`src/rtl/mc_sequencer_if.sv`:
```
// mc_sequencer_if -- control bundle between the multi-cycle sequencer and its datapath/memory.
//   opcode   : instr[6:0] from the instruction register
//   mem_ack  : memory completion
//   halt_req : stop request
//   ir_we, pc_we, rf_we : datapath strobes
//   mem_req, mem_we     : memory request and write qualifier
//   state    : current sequencer state encoding
//   busy     : instruction in flight
//   fault    : sticky memory-timeout flag
// The master modport is the sequencer; the slave modport is the datapath/memory side.
interface mc_sequencer_if;
   localparam int unsigned OPCODE_W = 7;
   localparam int unsigned STATE_W  = 3;

   logic [OPCODE_W-1:0] opcode;
   logic                mem_ack;
   logic                halt_req;
   logic                ir_we;
   logic                pc_we;
   logic                rf_we;
   logic                mem_req;
   logic                mem_we;
   logic [STATE_W-1:0]  state;
   logic                busy;
   logic                fault;

   modport master (
      input  opcode, mem_ack, halt_req,
      output ir_we, pc_we, rf_we, mem_req, mem_we, state, busy, fault
   );

   modport slave (
      output opcode, mem_ack, halt_req,
      input  ir_we, pc_we, rf_we, mem_req, mem_we, state, busy, fault
   );
endinterface

```
`src/rtl/mc_sequencer.sv`:
```
// mc_sequencer -- multi-cycle instruction sequencer:
//   IDLE -> FETCH -> DECODE -> EXEC -> [MEM] -> WB -> FETCH / HALT.
// Ports:
//   clk   : system clock, all state changes on the rising edge
//   rst_n : asynchronous active-low reset
//   bus   : mc_sequencer_if.master (opcode, mem_ack, halt_req in;
//           ir_we, pc_we, rf_we, mem_req, mem_we, state, busy, fault out)
// Parameter TIMEOUT: memory-wait cycle limit, used only with the optional timeout.
// Optional feature: define MC_SEQ_TIMEOUT_EN to enable the memory-wait timeout
// counter and the FAULT state; without it waits are unbounded and fault stays 0.
// ir_we is a Mealy output (FETCH and mem_ack); every other output is a flop
// loaded from the next state, so it always reflects the registered state.
module mc_sequencer #(
   parameter int unsigned TIMEOUT = 15
) (
   input logic            clk,
   input logic            rst_n,
   mc_sequencer_if.master bus
);
   typedef enum logic [2:0] {
      S_IDLE   = 3'd0,
      S_FETCH  = 3'd1,
      S_DECODE = 3'd2,
      S_EXEC   = 3'd3,
      S_MEM    = 3'd4,
      S_WB     = 3'd5,
      S_HALT   = 3'd6,
      S_FAULT  = 3'd7
   } state_e;

   localparam logic [6:0] OP_LOAD  = 7'b0000011;
   localparam logic [6:0] OP_STORE = 7'b0100011;
   localparam logic [6:0] OP_RTYPE = 7'b0110011;
   localparam logic [6:0] OP_ITYPE = 7'b0010011;
   localparam logic [6:0] OP_JAL   = 7'b1101111;
   localparam logic [6:0] OP_JALR  = 7'b1100111;
   localparam logic [6:0] OP_LUI   = 7'b0110111;
   localparam logic [6:0] OP_AUIPC = 7'b0010111;

   state_e state_q, state_d;
   logic   ir_we_c;
   logic   pc_we_q,   pc_we_d;
   logic   rf_we_q,   rf_we_d;
   logic   mem_req_q, mem_req_d;
   logic   mem_we_q,  mem_we_d;
   logic   busy_q,    busy_d;
   logic   fault_q,   fault_d;
   logic   is_mem_op;
   logic   writes_rf;
   logic   wait_expired;

   // Opcode classification: memory access and register-file writers.
   always_comb begin
      is_mem_op = (bus.opcode == OP_LOAD) || (bus.opcode == OP_STORE);
      writes_rf = 1'b0;
      case (bus.opcode)
         OP_RTYPE, OP_ITYPE, OP_LOAD, OP_JAL,
         OP_JALR, OP_LUI, OP_AUIPC: writes_rf = 1'b1;
         default:                   writes_rf = 1'b0;
      endcase
   end

`ifdef MC_SEQ_TIMEOUT_EN
   localparam int unsigned CNT_W = (TIMEOUT < 1) ? 1 : $clog2(TIMEOUT + 1);

   logic [CNT_W-1:0] cnt_q, cnt_d;

   // This wait cycle is the TIMEOUT-th one without an ack.
   always_comb wait_expired = ((32'(cnt_q) + 32'd1) >= TIMEOUT);

   // Wait counter: clears on entry to FETCH/MEM, counts unacknowledged request cycles.
   always_comb begin
      cnt_d = cnt_q;
      if (((state_d == S_FETCH) || (state_d == S_MEM)) && (state_d != state_q)) begin
         cnt_d = '0;
      end else if (mem_req_q && !bus.mem_ack && !wait_expired) begin
         cnt_d = cnt_q + CNT_W'(1);
      end
   end

   always_ff @(posedge clk or negedge rst_n) begin
      if (!rst_n) cnt_q <= '0;
      else        cnt_q <= cnt_d;
   end
`else
   logic unused_timeout;

   always_comb wait_expired = 1'b0;
   assign unused_timeout = ^TIMEOUT;
`endif

   // Next-state logic and the Mealy instruction-register strobe.
   always_comb begin
      state_d = state_q;
      ir_we_c = 1'b0;
      case (state_q)
         S_IDLE:   state_d = bus.halt_req ? S_HALT : S_FETCH;
         S_FETCH: begin
            if (bus.mem_ack) begin
               ir_we_c = 1'b1;
               state_d = S_DECODE;
            end else if (wait_expired) begin
               state_d = S_FAULT;
            end
         end
         S_DECODE: state_d = S_EXEC;
         S_EXEC:   state_d = is_mem_op ? S_MEM : S_WB;
         S_MEM: begin
            if (bus.mem_ack)       state_d = S_WB;
            else if (wait_expired) state_d = S_FAULT;
         end
         S_WB:     state_d = bus.halt_req ? S_HALT : S_FETCH;
         S_HALT:   state_d = bus.halt_req ? S_HALT : S_FETCH;
         S_FAULT:  state_d = S_FAULT;
         default:  state_d = S_IDLE;
      endcase
   end

   // Moore outputs decoded from the state about to be registered.
   always_comb begin
      mem_req_d = (state_d == S_FETCH) || (state_d == S_MEM);
      mem_we_d  = (state_d == S_MEM) && (bus.opcode == OP_STORE);
      pc_we_d   = (state_d == S_WB);
      rf_we_d   = (state_d == S_WB) && writes_rf;
      busy_d    = (state_d == S_FETCH) || (state_d == S_DECODE) || (state_d == S_EXEC) ||
                  (state_d == S_MEM)   || (state_d == S_WB);
`ifdef MC_SEQ_TIMEOUT_EN
      fault_d   = fault_q || (state_d == S_FAULT);
`else
      fault_d   = 1'b0;
`endif
   end

   // State and output registers.
   always_ff @(posedge clk or negedge rst_n) begin
      if (!rst_n) begin
         state_q   <= S_IDLE;
         pc_we_q   <= 1'b0;
         rf_we_q   <= 1'b0;
         mem_req_q <= 1'b0;
         mem_we_q  <= 1'b0;
         busy_q    <= 1'b0;
         fault_q   <= 1'b0;
      end else begin
         state_q   <= state_d;
         pc_we_q   <= pc_we_d;
         rf_we_q   <= rf_we_d;
         mem_req_q <= mem_req_d;
         mem_we_q  <= mem_we_d;
         busy_q    <= busy_d;
         fault_q   <= fault_d;
      end
   end

   assign bus.state   = state_q;
   assign bus.ir_we   = ir_we_c;
   assign bus.pc_we   = pc_we_q;
   assign bus.rf_we   = rf_we_q;
   assign bus.mem_req = mem_req_q;
   assign bus.mem_we  = mem_we_q;
   assign bus.busy    = busy_q;
   assign bus.fault   = fault_q;
endmodule

```
`src/flat_wrapper.sv`:
```
// flat-port wrapper written by rule: the top's interface ports become plain ports
module mc_sequencer_flat 
#(
   parameter int unsigned TIMEOUT = 15
)
  (clk, rst_n, bus_opcode, bus_mem_ack, bus_halt_req, bus_ir_we, bus_pc_we, bus_rf_we, bus_mem_req, bus_mem_we, bus_state, bus_busy, bus_fault);
  mc_sequencer_if bus_i ();
  input logic clk;
  input logic rst_n;
  input wire logic [$bits(bus_i.opcode)-1:0] bus_opcode;
  input wire logic [$bits(bus_i.mem_ack)-1:0] bus_mem_ack;
  input wire logic [$bits(bus_i.halt_req)-1:0] bus_halt_req;
  output wire logic [$bits(bus_i.ir_we)-1:0] bus_ir_we;
  output wire logic [$bits(bus_i.pc_we)-1:0] bus_pc_we;
  output wire logic [$bits(bus_i.rf_we)-1:0] bus_rf_we;
  output wire logic [$bits(bus_i.mem_req)-1:0] bus_mem_req;
  output wire logic [$bits(bus_i.mem_we)-1:0] bus_mem_we;
  output wire logic [$bits(bus_i.state)-1:0] bus_state;
  output wire logic [$bits(bus_i.busy)-1:0] bus_busy;
  output wire logic [$bits(bus_i.fault)-1:0] bus_fault;
  assign bus_i.opcode = bus_opcode;
  assign bus_i.mem_ack = bus_mem_ack;
  assign bus_i.halt_req = bus_halt_req;
  assign bus_ir_we = bus_i.ir_we;
  assign bus_pc_we = bus_i.pc_we;
  assign bus_rf_we = bus_i.rf_we;
  assign bus_mem_req = bus_i.mem_req;
  assign bus_mem_we = bus_i.mem_we;
  assign bus_state = bus_i.state;
  assign bus_busy = bus_i.busy;
  assign bus_fault = bus_i.fault;
  mc_sequencer #(.TIMEOUT(TIMEOUT)) u_core (.clk(clk), .rst_n(rst_n), .bus(bus_i));
endmodule
```
`config.mk`:
```
export PLATFORM = asap7
export DESIGN_NAME = mc_sequencer_flat
export DESIGN_NICKNAME = d
export VERILOG_FILES = /design/src/rtl/mc_sequencer_if.sv /design/src/rtl/mc_sequencer.sv /design/src/flat_wrapper.sv
export SDC_FILE = /design/constraint.sdc
export NUM_CORES = 1
export LEC_CHECK = 0
export ABC_AREA = 1
export BUFFER_PORTS_ARGS = -buffer_cell BUFx4_ASAP7_75t_R
export CELL_PAD_IN_SITES_DETAIL_PLACEMENT = 0
export CELL_PAD_IN_SITES_GLOBAL_PLACEMENT = 1
export CORE_MARGIN = 2.5
export CORE_UTILIZATION = 38
export CORNER = TC
export DETAILED_ROUTE_END_ITERATION = 16
export PLACE_DENSITY_LB_ADDON = 0.1
export SLEW_MARGIN = 20
export SYNTH_ARGS = -nofsm -noshare
export SYNTH_HDL_FRONTEND = slang
export SYNTH_SLANG_ARGS = --single-unit
```
`constraint.sdc`:
```
# times in ps, capacitances in fF
create_clock -name clk -period 320 [get_ports clk]
set_clock_uncertainty 15 [all_clocks]
set_input_delay 32 -clock clk [delete_from_list [all_inputs] [get_ports clk]]
set_output_delay 32 -clock clk [all_outputs]
set_load 0.5 [all_outputs]
```
`asap7_excerpts/config.mk`:
```
# Excerpt of asap7/config.mk
# A value set with ?= is a default, which the design's own settings replace.
export DONT_USE_CELLS          = *x1p*_ASAP7* *xp*_ASAP7*
export DONT_USE_CELLS          += SDF* ICG*
export IO_PLACER_H             ?= M4
export IO_PLACER_V             ?= M5
export MIN_ROUTING_LAYER       ?= M2
export MIN_CLK_ROUTING_LAYER   ?= M4
export MAX_ROUTING_LAYER       ?= M7
```
`asap7_excerpts/tech.lef`:
```
# Excerpt of asap7/lef/asap7_tech_1x_201209.lef
LAYER M1
  TYPE ROUTING ;
  DIRECTION VERTICAL ;
  PITCH 0.036 ;
  WIDTH 0.018 ;
END M1
LAYER M2
  TYPE ROUTING ;
  DIRECTION HORIZONTAL ;
  WIDTH 0.018 ;
  PITCH 0.045 0.036 ;
END M2
LAYER M3
  TYPE ROUTING ;
  DIRECTION VERTICAL ;
  PITCH 0.036 ;
  WIDTH 0.018 ;
END M3
LAYER M4
  TYPE ROUTING ;
  DIRECTION HORIZONTAL ;
  PITCH 0.048 ;
  WIDTH 0.024 ;
END M4
LAYER M5
  TYPE ROUTING ;
  DIRECTION VERTICAL ;
  PITCH 0.048 ;
  WIDTH 0.024 ;
END M5
LAYER M6
  TYPE ROUTING ;
  DIRECTION HORIZONTAL ;
  PITCH 0.064 ;
  WIDTH 0.032 ;
END M6
LAYER M7
  TYPE ROUTING ;
  DIRECTION VERTICAL ;
  PITCH 0.064 ;
  WIDTH 0.032 ;
  TYPE ROUTING ;
  DIRECTION VERTICAL ;
END M7
# Excerpt of asap7/lef/asap7sc7p5t_28_R_1x_220121a.lef
SITE asap7sc7p5t
  CLASS CORE ;
  SIZE 0.054 BY 0.270 ;
END asap7sc7p5t
```
`asap7_excerpts/setRC.tcl`:
```
# Excerpt of asap7/setRC.tcl
# Resistance in kohm and capacitance in fF, per um of wire. Final timing uses extracted values instead.
set_layer_rc -layer M2 -resistance 4.62311E-02 -capacitance 1.84542E-01
set_layer_rc -layer M3 -resistance 3.63251E-02 -capacitance 1.53955E-01
set_layer_rc -layer M4 -resistance 2.03083E-02 -capacitance 1.89434E-01
set_layer_rc -layer M5 -resistance 1.93005E-02 -capacitance 1.71593E-01
set_layer_rc -layer M6 -resistance 1.18619E-02 -capacitance 1.76146E-01
set_layer_rc -layer M7 -resistance 1.25311E-02 -capacitance 1.47030E-01
set_wire_rc -signal -resistance 3.23151E-02 -capacitance 1.73323E-01
set_wire_rc -clock -resistance 5.13971E-02 -capacitance 1.44549E-01
```
`asap7_excerpts/cells.lib`:
```
/* An excerpt, not the whole library; the values are those that the flow read. Cells: for some kinds
   of gate, the type with the most instances after synthesis of the first run. Some cells of the
   worst setup path after layout of the first run are included. Delay tables are given for some arcs
   of that path, cut to the rows and columns near its slews and loads. The other tables are samples,
   cut to their first index points. Units and nominal conditions, the same in each file, are given
   once. Everything else is left out. */
/* asap7/lib/NLDM/asap7sc7p5t_AO_RVT_TT_nldm_211120.lib.gz */
library (asap7sc7p5t_AO_RVT_TT_nldm_211120) {
  delay_model : table_lookup;
  capacitive_load_unit (1,ff);
  leakage_power_unit : "1pW";
  time_unit : "1ps";
  voltage_unit : "1V";
  nom_temperature : 25;
  nom_voltage : 0.7;
  operating_conditions (PVT_0P7V_25C) {
    process : 1;
    temperature : 25;
    voltage : 0.7;
  }
  cell (AOI21x1_ASAP7_75t_R) {
    area : 0.11664;
    leakage_power () {
      value : 126.959;
    }
    pin (Y) {
      direction : output;
      function : "(!A1 * !B) + (!A2 * !B)";
    }
    pin (A1) {
      direction : input;
      capacitance : 1.11252;
      rise_capacitance : 1.09883;
      fall_capacitance : 1.11252;
    }
    pin (A2) {
      direction : input;
      capacitance : 0.963289;
      rise_capacitance : 0.963289;
      fall_capacitance : 0.962465;
    }
    pin (B) {
      direction : input;
      capacitance : 1.13437;
      rise_capacitance : 1.13437;
      fall_capacitance : 1.1324;
    }
  }
}
/* asap7/lib/NLDM/asap7sc7p5t_INVBUF_RVT_TT_nldm_220122.lib.gz */
library (asap7sc7p5t_INVBUF_RVT_TT_nldm_211120) {
  lu_table_template (delay_template_7x7_x1) {
    variable_1 : input_net_transition;
    variable_2 : total_output_net_capacitance;
  }
  cell (BUFx4_ASAP7_75t_R) {
    area : 0.10206;
    pin (Y) {
      direction : output;
      function : "A";
      timing () {
        related_pin : "A";
        timing_sense : positive_unate;
        timing_type : combinational;
        cell_rise (delay_template_7x7_x1) {
          index_1 ("20, 40");
          index_2 ("2.88, 5.76");
          values ( \
            "28.9771, 32.7854", \
            "35.6106, 39.4194" \
          );
        }
      }
    }
    pin (A) {
      direction : input;
      capacitance : 0.538751;
      rise_capacitance : 0.538751;
      fall_capacitance : 0.538594;
    }
  }
  cell (INVx1_ASAP7_75t_R) {
    area : 0.04374;
    leakage_power () {
      value : 51.1588;
    }
    pin (Y) {
      direction : output;
      function : "!A";
    }
    pin (A) {
      direction : input;
      capacitance : 0.619928;
      rise_capacitance : 0.619928;
      fall_capacitance : 0.619647;
    }
  }
  cell (INVx6_ASAP7_75t_R) {
    area : 0.11664;
    pin (Y) {
      direction : output;
      function : "!A";
      timing () {
        related_pin : "A";
        timing_sense : negative_unate;
        timing_type : combinational;
        cell_rise (delay_template_7x7_x1) {
          index_1 ("20, 40, 80");
          index_2 ("5.76, 11.52");
          values ( \
            "12.6904, 17.1762", \
            "17.0422, 23.2415", \
            "22.972, 31.4833" \
          );
        }
      }
    }
    pin (A) {
      direction : input;
      capacitance : 3.48244;
      rise_capacitance : 3.48244;
      fall_capacitance : 3.48142;
    }
  }
}
/* asap7/lib/NLDM/asap7sc7p5t_SEQ_RVT_TT_nldm_220123.lib */
library (asap7sc7p5t_SEQ_RVT_TT_nldm_220123) {
  lu_table_template (delay_template_7x7) {
    variable_1 : input_net_transition;
    variable_2 : total_output_net_capacitance;
  }
  power_lut_template (passive_power_template_7x1) {
    variable_1 : input_transition_time;
  }
  cell (DFFASRHQNx1_ASAP7_75t_R) {
    area : 0.37908;
    leakage_power () {
      value : 288.555;
    }
    pin (QN) {
      direction : output;
      function : "IQN";
      timing () {
        related_pin : "CLK";
        timing_sense : non_unate;
        timing_type : rising_edge;
        cell_fall (delay_template_7x7) {
          index_1 ("10, 20");
          index_2 ("5.76, 11.52, 23.04");
          values ( \
            "82.3745, 103.994, 142.767", \
            "85.7377, 107.359, 146.133" \
          );
        }
      }
    }
    pin (CLK) {
      direction : input;
      capacitance : 0.462899;
      rise_capacitance : 0.462899;
      fall_capacitance : 0.461096;
      internal_power () {
        when : "(!D * !RESETN * !SETN * !QN)";
        rise_power (passive_power_template_7x1) {
          index_1 ("5, 10");
          values ( \
            "0.267014, 0.264108" \
          );
        }
      }
    }
    pin (D) {
      direction : input;
      capacitance : 0.561679;
      rise_capacitance : 0.561679;
      fall_capacitance : 0.558755;
    }
    pin (RESETN) {
      direction : input;
      capacitance : 0.73979;
      rise_capacitance : 0.73979;
      fall_capacitance : 0.737324;
    }
    pin (SETN) {
      direction : input;
      capacitance : 1.07945;
      rise_capacitance : 1.07724;
      fall_capacitance : 1.07945;
    }
    ff (IQN,IQNN) {
      clear : "!SETN";
      clocked_on : "CLK";
      next_state : "!D";
      preset : "!RESETN";
    }
  }
}
/* asap7/lib/NLDM/asap7sc7p5t_SIMPLE_RVT_TT_nldm_211120.lib.gz */
library (asap7sc7p5t_SIMPLE_RVT_TT_nldm_211120) {
  lu_table_template (delay_template_7x7_x1) {
    variable_1 : input_net_transition;
    variable_2 : total_output_net_capacitance;
  }
  power_lut_template (power_template_7x7_x1) {
    variable_1 : input_transition_time;
    variable_2 : total_output_net_capacitance;
  }
  cell (AND4x2_ASAP7_75t_R) {
    area : 0.11664;
    pin (Y) {
      direction : output;
      function : "(A * B * C * D)";
      timing () {
        related_pin : "A";
        timing_sense : positive_unate;
        timing_type : combinational;
        cell_rise (delay_template_7x7_x1) {
          index_1 ("20, 40");
          index_2 ("1.44, 2.88");
          values ( \
            "36.3414, 41.0881", \
            "42.2259, 46.9299" \
          );
        }
      }
    }
    pin (A) {
      direction : input;
      capacitance : 0.594102;
      rise_capacitance : 0.593134;
      fall_capacitance : 0.594102;
    }
    pin (B) {
      direction : input;
      capacitance : 0.551155;
      rise_capacitance : 0.551155;
      fall_capacitance : 0.540222;
    }
    pin (C) {
      direction : input;
      capacitance : 0.548683;
      rise_capacitance : 0.548683;
      fall_capacitance : 0.536434;
    }
    pin (D) {
      direction : input;
      capacitance : 0.565816;
      rise_capacitance : 0.565816;
      fall_capacitance : 0.553128;
    }
  }
  cell (NAND2x2_ASAP7_75t_R) {
    area : 0.1458;
    leakage_power () {
      value : 182.471;
    }
    pin (Y) {
      direction : output;
      function : "(!A) + (!B)";
      internal_power () {
        related_pin : "B";
        rise_power (power_template_7x7_x1) {
          index_1 ("5, 10");
          index_2 ("1.44, 2.88");
          values ( \
            "0.393335, 0.408426", \
            "0.377682, 0.391672" \
          );
        }
      }
    }
    pin (A) {
      direction : input;
      capacitance : 1.92205;
      rise_capacitance : 1.92205;
      fall_capacitance : 1.84754;
    }
    pin (B) {
      direction : input;
      capacitance : 2.03952;
      rise_capacitance : 2.03814;
      fall_capacitance : 2.03952;
    }
  }
  cell (NOR2x1_ASAP7_75t_R) {
    area : 0.08748;
    leakage_power () {
      value : 82.0628;
    }
    pin (Y) {
      direction : output;
      function : "(!A * !B)";
    }
    pin (A) {
      direction : input;
      capacitance : 1.00136;
      rise_capacitance : 0.963743;
      fall_capacitance : 1.00136;
    }
    pin (B) {
      direction : input;
      capacitance : 1.01718;
      rise_capacitance : 1.01718;
      fall_capacitance : 1.01471;
    }
  }
}
```
# After elaboration in Yosys (flattened, before gate mapping)
# Cells that the tools add are included.
[totals]
regBits = 8
word_cells = 45
[classes]
n_eq_ne = 20
mux = 8
n_reduce_logical = 11
[op_table]
columns = ["op", "count"]
rows = [
  ["$eq A7 B6 Y1 const B", 3],
  ["$eq A3 B3 Y1 const B", 6],
  ["$pmux W3 S6", 1],
  ["$eq A7 B5 Y1 const B", 2],
  ["$eq A7 B7 Y1 const B", 2],
  ["$eq A3 B2 Y1 const B", 4],
  ["$mux W3", 3],
  ["$eq A7 B2 Y1 const B", 1],
  ["$reduce_or A7 Y1", 1],
  ["$eq A3 B1 Y1 const B", 2],
  ["$logic_or A1 B1 Y1", 6],
  ["$mux W1", 4],
  ["$logic_not A3 Y1", 1],
  ["$reduce_or A3 Y1", 1],
  ["$logic_and A1 B1 Y1", 2],
]

# Depth between registers and ports, before layout
# Gate-level depths: netlist of the first run.
[depth]
word_depth = 9
ltp_mapped = 8

# Worst setup path after synthesis of the first run
# OpenSTA, ideal clock, no wires.
[synth_path]
kind = "register to register"
from = "register u_core.state_q[0], in the netlist u_core.bus.state[0]"
to = "register u_core.mem_req_q, in the netlist u_core.bus.mem_req"
setup_ps = 25.0
t_arrival_ps = 208.8
path_slack_ps = 71.2
stages_incl_launch_ff = 8
n_path_buf = 0
synth_period_minus_slack_ps = 248.8
cell_sequence = "DFFASRHQNx1 -> NAND2x2 -> NOR2x1 -> NAND2x1 -> OAI21x1 -> NOR2x1 -> NAND2x2 -> AOI21x1"
[synth_between]
elab_chain_cells = 5
word_cells_on_any_way = 15
cone_classes = "eq/ne: 9; mux: 3; reduce/logical: 3"
[synth_lines]
columns = ["element", "line_no", "source"]
rows = [
  ["start: declaration", "mc_sequencer.sv:40", "state_e state_q, state_d;"],
  ["start signal: assignment", "mc_sequencer.sv:145", "state_q <= state_d;"],
  ["$eq A3 B3 Y1 / $logic_not A3 Y1 (equally long branches)", "mc_sequencer.sv:96", "case (state_q)"],
  ["$reduce_or A3 Y1 (no line)", "n/a", ""],
  ["$pmux W3 S6 (*)", "mc_sequencer.sv:96", ""],
  ["via u_core.state_d[0]", "mc_sequencer.sv:40", ""],
  ["$eq A3 B1 Y1 / $eq A3 B3 Y1 (equally long branches)", "mc_sequencer.sv:121", "mem_req_d = (state_d == S_FETCH) || (state_d == S_MEM);"],
  ["$logic_or A1 B1 Y1 (*)", "mc_sequencer.sv:121", ""],
  ["via u_core.mem_req_d", "mc_sequencer.sv:44", "logic mem_req_q, mem_req_d;"],
  ["end signal: assignment", "mc_sequencer.sv:148", "mem_req_q <= mem_req_d;"],
  ["end: declaration", "mc_sequencer.sv:44", ""],
]
# The timed path passes the listed nets; every way through them passes the cells marked *.

# Worst setup path after layout of the first run
[layout_path]
from = "register u_core.state_q[0], in the netlist u_core.bus.state[0]"
to = "output bus_ir_we"
[layout_between]
elab_chain_cells = 2
[layout_lines]
columns = ["element", "line_no", "source"]
rows = [
  ["$eq A3 B1 Y1", "mc_sequencer.sv:96", ""],
  ["$mux W1", "mc_sequencer.sv:96", ""],
  ["end: declaration", "flat_wrapper.sv:13", "output wire logic [$bits(bus_i.ir_we)-1:0] bus_ir_we;"],
]
# Every way passes these cells.

# Use of the excerpt's cells after synthesis of the first run
[synth_cell_usage]
columns = ["cell_type", "count", "area_um2"]
rows = [
  ["INVx1", 10, 0.437],
  ["DFFASRHQNx1", 8, 3.033],
  ["NAND2x2", 7, 1.021],
  ["NOR2x1", 6, 0.525],
  ["AOI21x1", 5, 0.583],
  ["INVx6", 2, 0.233],
  ["AND4x2", 1, 0.117],
  ["types not in the excerpt (15)", 25, 2.624],
  ["all cells", 64, 8.573],
]

# Slew, load and delay along the final worst setup path of the first run
# Loads are pin plus wire capacitance. Wire resistance can move a delay away from a plain table lookup.
[layout_launch]
kind = "register to output"
launch_clk_at_ps = 37.0
[layout_path_arcs]
columns = ["cell_type", "arc", "edges", "wire_delay_in_ps", "input_slew_ps", "fanout", "load_fF", "arc_delay_ps"]
rows = [
  ["DFFASRHQNx1", "CLK->QN", "rise->fall", 0.0, 14.7, 4, 7.68, 90.6],
  ["INVx6", "A->Y", "fall->rise", 1.2, 72.0, 4, 5.63, 21.5],
  ["AND4x2", "A->Y", "rise->rise", 0.4, 25.1, 2, 2.56, 41.4],
  ["BUFx4", "A->Y", "rise->rise", 0.1, 22.9, 1, 0.81, 27.2],
]
[layout_path_end]
t_arrival_ps = 219.5
required_time_ps = 273.0
path_slack_ps = 53.5

==> results.toml, run 1 <==
[timing]
hold_ws_ps = 12.0
worst_pin_slew_ps = 84.0
setup-tns-final_ps = 0
post-route-period-util_pct = 83.3
setup_violations = 0
grt_setup_unrepaired = "no"
finalHoldViolations = 0
clock.fmax_mhz = 3750
period_needed_ps = 266
slew_headroom_pct = 73.8
worst_slack_ps = 53.5
slew_viol_final = 0

[clock_network]
cts_tree = "built"
htreeDepth = 1
clockBufferDepth = 2
clock_latency_ps = 37
root_buffer = "BUFx2"
cts_inserted_buffers = 3
clkTransAtPathRegs_ps = 15
cts_sinks = 8
post_cts_resized = 0

[yosys]
synth.top_cell.area_share_pct = 35.4
yosysMostFrequentCell = "INVx1"
ys_ff_latch = 8
yosysWarnings = 1
syn_inst = 64
async_flop_share_pct = 100
ys_types = 22
syn_area_um2 = 8.57
synth_common_cells = "10 x INVx1, 8 x DFFASRHQNx1, 7 x NAND2x2"
yosysTopAreaCell = "DFFASRHQNx1"
ys.flop_type = "DFFASRHQNx1"
ys_seq_area_share_pct = 35.4
avgSynthCellArea_um2 = 0.134
yosys-top-cells-area = "DFFASRHQNx1 35%, NAND2x2 12%, AOI21x1 6.8%"

[finish]
fill_cells = 114
n_antenna_cell = 0
drive_gt1_share_pct = 42.6
fin_util_pct = 59.1
multiInputGateArea_um2 = 4.49
area_delta_synth_final_pct = 39.8
final_nets = 107
seq_area_um2 = 3.03

[global_routing]
grt_max_degree = 9
use_m3_pct = 3.35
m4_usage_pct = 1.38
grtUsagem2_pct = 4.23
grt_pass1_vias = 547
grt_pass1_wl_um = 259
grt_usage_pct = 2.23
overflow = 0
gr-max-usage-layer = "M2"

[route]
drt-m2-wl_um = 66
dr_wl_m4_um = 20
vias_per_cell = 4.52
wire_per_inst_um = 1.29
m3WireLength_um = 63
ant_nets = 0
totalWireLength_um = 162
dr.pass1.iters = 4
drc = 0
vias = 569
drt_iter0_drc = 4

[worst_setup_path]
worstSetupPathType = "flip-flop to primary output"
crit_buf_inv = 2
crit_family = "flip-flops"
regToRegStartpoint = "u_core.bus.state[0]$_DFF_PN0_"
endpoint_kind = "primary output"
crit_start = "u_core.bus.state[0]$_DFF_PN0_"
cp_max_fo = 4
worstPathRequired_ps = 273
worstSetupStartpointType = "flip-flop"
crit_chain = "INVx6 -> AND4x2 -> BUFx4"
cpPeakStageDelay_ps = 91
critPathSlowestCell = "DFFASRHQNx1"
arrival_ps = 220

[placement]
port-buffer-count = 19
gp_congestion = 0.487
dp_hpwl_um = 152
dp_slack_ps = 58.8

[pwr]
p_per_area_nw_per_um2 = 18300
fin_total_pwr_uw = 219
p_leak_nw = 8.42
max-vdd-ir-drop_mv = 5.59

[min_path]
hp-class = "primary input to asynchronous set/reset pin"

[die]
start_util_pct = 42.2
core_area_um2 = 20.3
die_h_um = 9.75
num_io_pins = 21
floorplan.rows = 16
die_area_um2 = 95.0
fp.dieW_um = 9.75

[run]
drv_cap = 0

[outcome]
outcome = "complete, no violations"
registers in the layout (all words and copies together) (netlist names):
register            count
u_core.bus.pc_we        1
u_core.bus.mem_req      1
u_core.bus.state        3
u_core.bus.rf_we        1
u_core.bus.mem_we       1
u_core.bus.busy         1
area by class of cell:
type                       instances  area share, %
timing repair buffer              22           18.1
tap                               32           7.79
multi-input combinational         39           37.5
inverter                          13           6.20
tie                                9           3.28
clock buffer                       3           1.82
sequential                         8           25.3
metal layers:
metal	vias up	part of all wire, %
M2	289	41
M3	25	39
M6	0	0
M4	10	12
M1	245	-
M7	-	0
M5	0	6.2
worst reg2reg max path: stages, from the launching register on:
cell and delay, ps:
DFFASRHQNx1 91, NAND2x2 30, NOR2x1 20, NAND2x1 21
OAI21x1 14, NOR2x1 18, NAND2x2 17, AOI21x1 14
report_power, final:
part,internal (mW),total (mW),switching [mW]
logic,0.0593,0.142,0.0829
registers,0.0430,0.0585,0.0154
clock network,0.00956,0.0188,0.00925
total,0.112,0.219,0.108
path summary, 6_finish.rpt:
check | cells past startpoint | slack [ps] | endpoint
setup reg to reg | 7 | 61 | u_core.bus.mem_req$_DFF_PN0_
hold reg to reg | 3 | 80 | u_core.bus.mem_req$_DFF_PN0_
setup / recovery | 3 | 54 | bus_ir_we
min in group clk | 3 | 15 | u_core.bus.pc_we$_DFF_PN0_
max in group asynchronous | 3 | 263 | u_core.bus.pc_we$_DFF_PN0_
hold / removal | 3 | 12 | u_core.bus.state[2]$_DFF_PN0_
layout by cell type (no fill, tap or decap):
cell type    netlist  final
NAND2x1            5      5
INVx1             10     10
DFFASRHQNx1        8      8
INVx3              1      1
NOR3x2             1      1
AND3x1             2      2
TIELOx1            1      1
BUFx3              0      1
BUFx2              1      5
NAND2x2            7      7
NOR3x1             1      1
OR3x1              1      1
INVx6              2      2
NOR2x2             2      2
NOR2x1             6      6
AO21x1             3      3
BUFx4              0     19
OR4x1              1      1
OAI21x1            3      3
TIEHIx1            1      8
AOI21x1            5      5
AND2x2             1      1
AND4x2             1      1
per-stage QoR:
step / cell area, um^2 / std cells
final: 12.0 / 126
after global placement: 11.6 / 121
after global routing: 12.0 / 126
after CTS: 12.0 / 126
after detailed placement: 11.6 / 121
after floorplan: 8.88 / 71
cell families after synthesis:
family	after synthesis	synth area share [%]
AOI/OAI and AO/OA	11	13.9
buffers and inverters	15	11.2
and+or+nand+nor	28	38.4
DFF	8	35.4
other	2	1.02
what timing repair did:
action	CTS	global route
hold buffers	2	0
setup buffers	0	0
hold endpoints to repair	8	0
Note: power is estimated with default switching activity, not from simulation.
==> inputs of run 2 (changes only) <==
==> constraint.sdc (replaced) <==
# times in ps, capacitances in fF
create_clock -name clk -period 280 [get_ports clk]
set_clock_uncertainty 15 [all_clocks]
set_input_delay 28 -clock clk [delete_from_list [all_inputs] [get_ports clk]]
set_output_delay 28 -clock clk [all_outputs]
set_load 0.5 [all_outputs]
==> run 2 against run 1 <==
Worst hold slack worse by 1.8 ps. Final area did not move. Setup slack got worse by 43 ps. Flip-flop and latch count unchanged. Global-route usage is essentially flat. Core utilization did not move. Count of clock-buffer cells in the layout stayed put. Non-clock buffer count is the same. Register-to-register slack got worse by 38 ps. Power up 15%. Sequential power rose by 20%. Critical path type unchanged. Largest cell class unchanged. Largest power group unchanged.
==> results.toml, run 2 (synthesis gave the netlist of run 1 again) <==
[timing]
period_needed_ps = 269
grt_setup_unrepaired = "no"
clock.fmax_mhz = 3710
worst_slack_ps = 10.6
finalHoldViolations = 0
post-route-period-util_pct = 96.2
slew_headroom_pct = 73.8
worst_pin_slew_ps = 83.7
slew_viol_final = 0
hold_ws_ps = 10.3
setup_violations = 0
setup-tns-final_ps = 0

[min_path]
hp-class = "primary input to asynchronous set/reset pin"

[worst_setup_path]
cp_max_fo = 4
worstSetupStartpointType = "flip-flop"
endpoint_kind = "primary output"
worstPathRequired_ps = 237
worstSetupPathType = "flip-flop to primary output"
arrival_ps = 226

[route]
vias_per_cell = 4.55
dr.pass1.iters = 2
m3WireLength_um = 56
dr_wl_m4_um = 24
ant_nets = 0
totalWireLength_um = 163
wire_per_inst_um = 1.29
drt_iter0_drc = 8
drc = 0
vias = 573
drt-m2-wl_um = 66

[finish]
layout_common_cells = "19 x BUFx4, 10 x INVx1, 8 x DFFASRHQNx1, 8 x TIEHIx1, 7 x NAND2x2"
drive_gt1_share_pct = 42.6
largest_reg_flops = 3
final_nets = 107
fin_util_pct = 59.1
final_common_cell = "BUFx4"
area_delta_synth_final_pct = 39.8
n_antenna_cell = 0

[placement]
dp_slack_ps = 20.9
port-buffer-count = 19
gp_congestion = 0.482
dp_hpwl_um = 152

[die]
floorplan.rows = 16
die_area_um2 = 95.0
die_h_um = 9.75
num_io_pins = 21
fp.dieW_um = 9.75
core_area_um2 = 20.3
start_util_pct = 42.2

[run]
drv_cap = 0

[global_routing]
grt_usage_pct = 2.23
overflow = 0
grt_pass1_vias = 539
grt_max_degree = 9
grt_pass1_wl_um = 274

[clock_network]
cts_tree = "built"
clockBufferDepth = 2
htreeDepth = 1
clock_latency_ps = 36
root_buffer = "BUFx2"
cts_sinks = 8
clkTransAtPathRegs_ps = 15
cts_inserted_buffers = 3

[outcome]
outcome = "complete, no violations"

[pwr]
max-vdd-ir-drop_mv = 6.14
p_per_area_nw_per_um2 = 21000
p_leak_nw = 8.42
run 2: cell counts in the layout (fill, tap and decap cells not counted):
No cell type changed its count.
run 2: repair_timing:
action | 4_1_cts | 5_1_grt
hold buffers | 2 | 0
hold endpoints to repair | 8 | 0
setup buffers | 0 | 0
gates resized for setup | 0 | 0
run 2: through the flow:
| step | cell area [um^2] | power (mW) | std cells |
|---|---|---|---|
| floorplan | 8.88 | 0.197 | 71 |
| global placement | 11.6 | 0.233 | 121 |
| detailed placement | 11.6 | 0.232 | 121 |
| CTS | 12.0 | 0.254 | 126 |
| global route | 12.0 | 0.264 | 126 |
| finish | 12.0 | 0.252 | 126 |
run 2: area by class of cell:
class | count | area (um^2)
Timing Repair Buffer | 22 | 2.17
Fill cell | 118 | 8.31
Multi-Input combinational cell | 39 | 4.49
Sequential cell | 8 | 3.03
Inverter | 13 | 0.744
Clock buffer | 3 | 0.219
Tie cell | 9 | 0.394
Tap cell | 32 | 0.933
run 2: where the power goes:
| group | internal [mW] | total (mW) | switching (mW) |
|---|---|---|---|
| Clock | 0.0109 | 0.0213 | 0.0103 |
| Sequential | 0.0492 | 0.0701 | 0.0209 |
| Combinational | 0.0680 | 0.160 | 0.0921 |
| Total | 0.128 | 0.252 | 0.123 |
run 2: metal layers:
| layer | GRT usage, % | vias to the layer above | share of wire, % |
|---|---|---|---|
| M4 | 1.33 | 12 | 15 |
| M5 | 1.89 | 0 | 9.2 |
| M1 | - | 245 | - |
| M7 | 0 | - | 0 |
| M2 | 5.01 | 285 | 40 |
| M3 | 2.98 | 31 | 34 |
| M6 | 0 | 0 | 0 |
run 2: worst max-delay path: stages (launching register included):
cell,delay (ps)
DFFASRHQNx1,87
BUFx3,35
AND4x2,40
BUFx4,27
run 2: path summary, 6_finish.rpt:
kind	startpoint	endpoint	slack [ps]	cells after the start
setup / recovery	u_core.bus.state[1]$_DFF_PN0_	bus_ir_we	11	3
hold / removal	rst_n	u_core.bus.pc_we$_DFF_PN0_	10	3
setup reg to reg	u_core.bus.state[1]$_DFF_PN0_	u_core.bus.mem_req$_DFF_PN0_	23	7
hold reg to reg	u_core.bus.state[1]$_DFF_PN0_	u_core.bus.mem_req$_DFF_PN0_	96	3
max in group asynchronous	rst_n	u_core.bus.state[0]$_DFF_PN0_	226	3
min in group clk	bus_mem_ack	u_core.bus.pc_we$_DFF_PN0_	12	3
==> inputs of run 3 (changes only) <==
--- a/config.mk
+++ b/config.mk
@@ -12,8 +12,11 @@
 export CORE_MARGIN = 2.5
 export CORE_UTILIZATION = 38
 export CORNER = TC
+export CTS_BUF_LIST = BUFx4_ASAP7_75t_R BUFx8_ASAP7_75t_R BUFx16f_ASAP7_75t_R
 export DETAILED_ROUTE_END_ITERATION = 16
+export GPL_TIMING_DRIVEN = 0
 export PLACE_DENSITY_LB_ADDON = 0.1
+export SETUP_SLACK_MARGIN = 30.0
 export SLEW_MARGIN = 20
 export SYNTH_ARGS = -nofsm -noshare
 export SYNTH_HDL_FRONTEND = slang
==> run 3 against run 2 <==
Core utilization increased by 4.3 points. Critical path depth increased by 1. Final area increased by 7.3%. First-iteration DRC count increased by 13%. Power increased by 13%. Sequential share of layout area decreased by 1.7 points. Fmax increased by 11%. Global-route usage increased by 0.071 points. Die area unchanged. Sequential power decreased by 20%. Highest routed layer unchanged. Non-clock buffer count increased by 7. Wire length increased by 1.8%.
==> results.toml, run 3 (synthesis gave the netlist of run 1 again) <==
[outcome]
outcome = "complete, no violations"

[pwr]
p_comb_share_pct = 69.9
p_leak_nw = 9.73
max-vdd-ir-drop_mv = 7.29
p_int_uw = 157
p_sw_uw = 128
switching_share_pct = 44.8
p_per_area_nw_per_um2 = 22100
clkPwrFrac_pct = 10.4
p_seq_share_pct = 19.7

[finish]
fill_cells = 138
final_common_cell = "BUFx4"
drive_gt1_share_pct = 46.5
layout_common_cells = "21 x BUFx4, 10 x INVx1, 8 x DFFASRHQNx1, 8 x TIEHIx1, 7 x NAND2x2"
finish.instance_area_um2 = 12.9
final_nets = 114
largest_reg_flops = 3
area_delta_synth_final_pct = 50.0
n_antenna_cell = 0

[route]
vias_per_cell = 4.48
dr.pass1.iters = 4
ant_nets = 0
totalWireLength_um = 166
drt-m2-wl_um = 59
drt_iter0_drc = 9
dr.max_layer_used = "M5"
dr_wl_m4_um = 26
vias = 596
m3WireLength_um = 63
wire_per_inst_um = 1.25
drc = 0

[placement]
dp_hpwl_um = 146
place_area_um2 = 11.8
port-buffer-count = 19
gp_congestion = 0.476

[timing]
grt_setup_unrepaired = "no"
slew_headroom_pct = 85.3
setup-tns-final_ps = 0
setup_violations = 0
clock.fmax_mhz = 4110
slew_viol_final = 0
post-route-period-util_pct = 86.9
period_needed_ps = 243
finalHoldViolations = 0
worst_pin_slew_ps = 47.0

[worst_setup_path]
worstSetupStartpointType = "flip-flop"
cp_max_fo = 4
worstSetupPathType = "flip-flop to primary output"
endpoint_kind = "primary output"
arrival_ps = 200
worstPathRequired_ps = 237

[clock_network]
htreeDepth = 1
clkTransAtPathRegs_ps = 12
root_buffer = "BUFx4"
cts_tree = "built"
cts_inserted_buffers = 3
clockBufferDepth = 2
clock_latency_ps = 46
cts_sinks = 8

[die]
die_area_um2 = 95.0
die_h_um = 9.75
fp.dieW_um = 9.75
num_io_pins = 21
core_area_um2 = 20.3
start_util_pct = 42.2
floorplan.rows = 16

[run]
drv_cap = 0

[global_routing]
grt_pass1_vias = 598
grt_pass1_wl_um = 268
grt_usage_pct = 2.30
grt_max_degree = 9
overflow = 0

[min_path]
hp-class = "primary input to asynchronous set/reset pin"
-- run 3: cell types whose count changed in the layout (fill, tap and decap cells not counted) --
cell    previous run  this run
BUFx3              1         4
BUFx4f             0         1
BUFx6f             0         3
BUFx2              5         3
BUFx4             19        21
-- run 3: worst max-delay path: stages (launching register included) --
cell and delay (ps):
DFFASRHQNx1 60, BUFx6f 26, INVx6 11, AND4x2 36, BUFx4f 19
-- run 3: stage by stage --
step | hold slack (ps) | setup WS, ps | util, % | power (mW) | instances
after floorplan | -8.16 | 31.2 | - | 0.197 | 71
after global placement | 14.4 | 18.1 | 57.9 | 0.234 | 122
after detailed placement | 14.5 | 18.8 | 57.9 | 0.235 | 122
after CTS | 1.01 | 35.7 | 63.3 | 0.287 | 133
after global routing | 2.35 | 30.8 | 63.4 | 0.298 | 133
final | 0.540 | 36.6 | 63.4 | 0.285 | 133
-- run 3: final cells by class --
class	instances	area, um^2	share of cell area [%]
plain buffers	2	0.219	1.70
clock buffers	3	0.306	2.38
inverters	13	0.744	5.78
multi-input cells	39	4.49	34.9
flip-flops and latches	8	3.03	23.6
well taps	32	0.933	7.26
tie cells	9	0.394	3.06
repair buffers	27	2.74	21.3
-- run 3: repair_timing --
action                                  in CTS  in global routing
endpoints found under the setup margin       3                  1
gates resized for setup                      0                  1
setup buffers                                6                  0
pin swaps                                    0                  0
endpoints found under the hold margin        8                  0
hold buffers                                 2                  0
-- run 3: worst paths after layout --
check                      depth (start not counted)                          start                       endpoint  slack [ps]
max in group asynchronous                          3                          rst_n     u_core.bus.pc_we$_DFF_PN0_         237
max reg2reg                                        8  u_core.bus.state[2]$_DFF_PN0_   u_core.bus.mem_req$_DFF_PN0_          41
min reg2reg                                        4  u_core.bus.state[1]$_DFF_PN0_  u_core.bus.state[0]$_DFF_PN0_          86
max                                                4  u_core.bus.state[0]$_DFF_PN0_                      bus_ir_we          37
min in group clk                                   3                    bus_mem_ack     u_core.bus.pc_we$_DFF_PN0_           3
min                                                3                          rst_n  u_core.bus.state[2]$_DFF_PN0_         0.5
-- run 3: metal layers --
| layer | track usage, % | vias to the layer above |
|---|---|---|
| M5 | 2.57 | 0 |
| M2 | 3.94 | 298 |
| M7 | 0 | - |
| M4 | 1.67 | 11 |
| M6 | 0 | 0 |
| M1 | - | 259 |
| M3 | 3.48 | 28 |
-- run 3: power by group through the flow --
stage	combinational, mW	sequential, mW	clock, mW
6_report	0.199	0.0560	0.0295
5_1_grt	0.211	0.0568	0.0307
4_1_cts	0.201	0.0560	0.0298
3_5_place_dp	0.168	0.0663	0
3_3_place_gp	0.168	0.0662	0
2_1_floorplan	0.132	0.0643	0
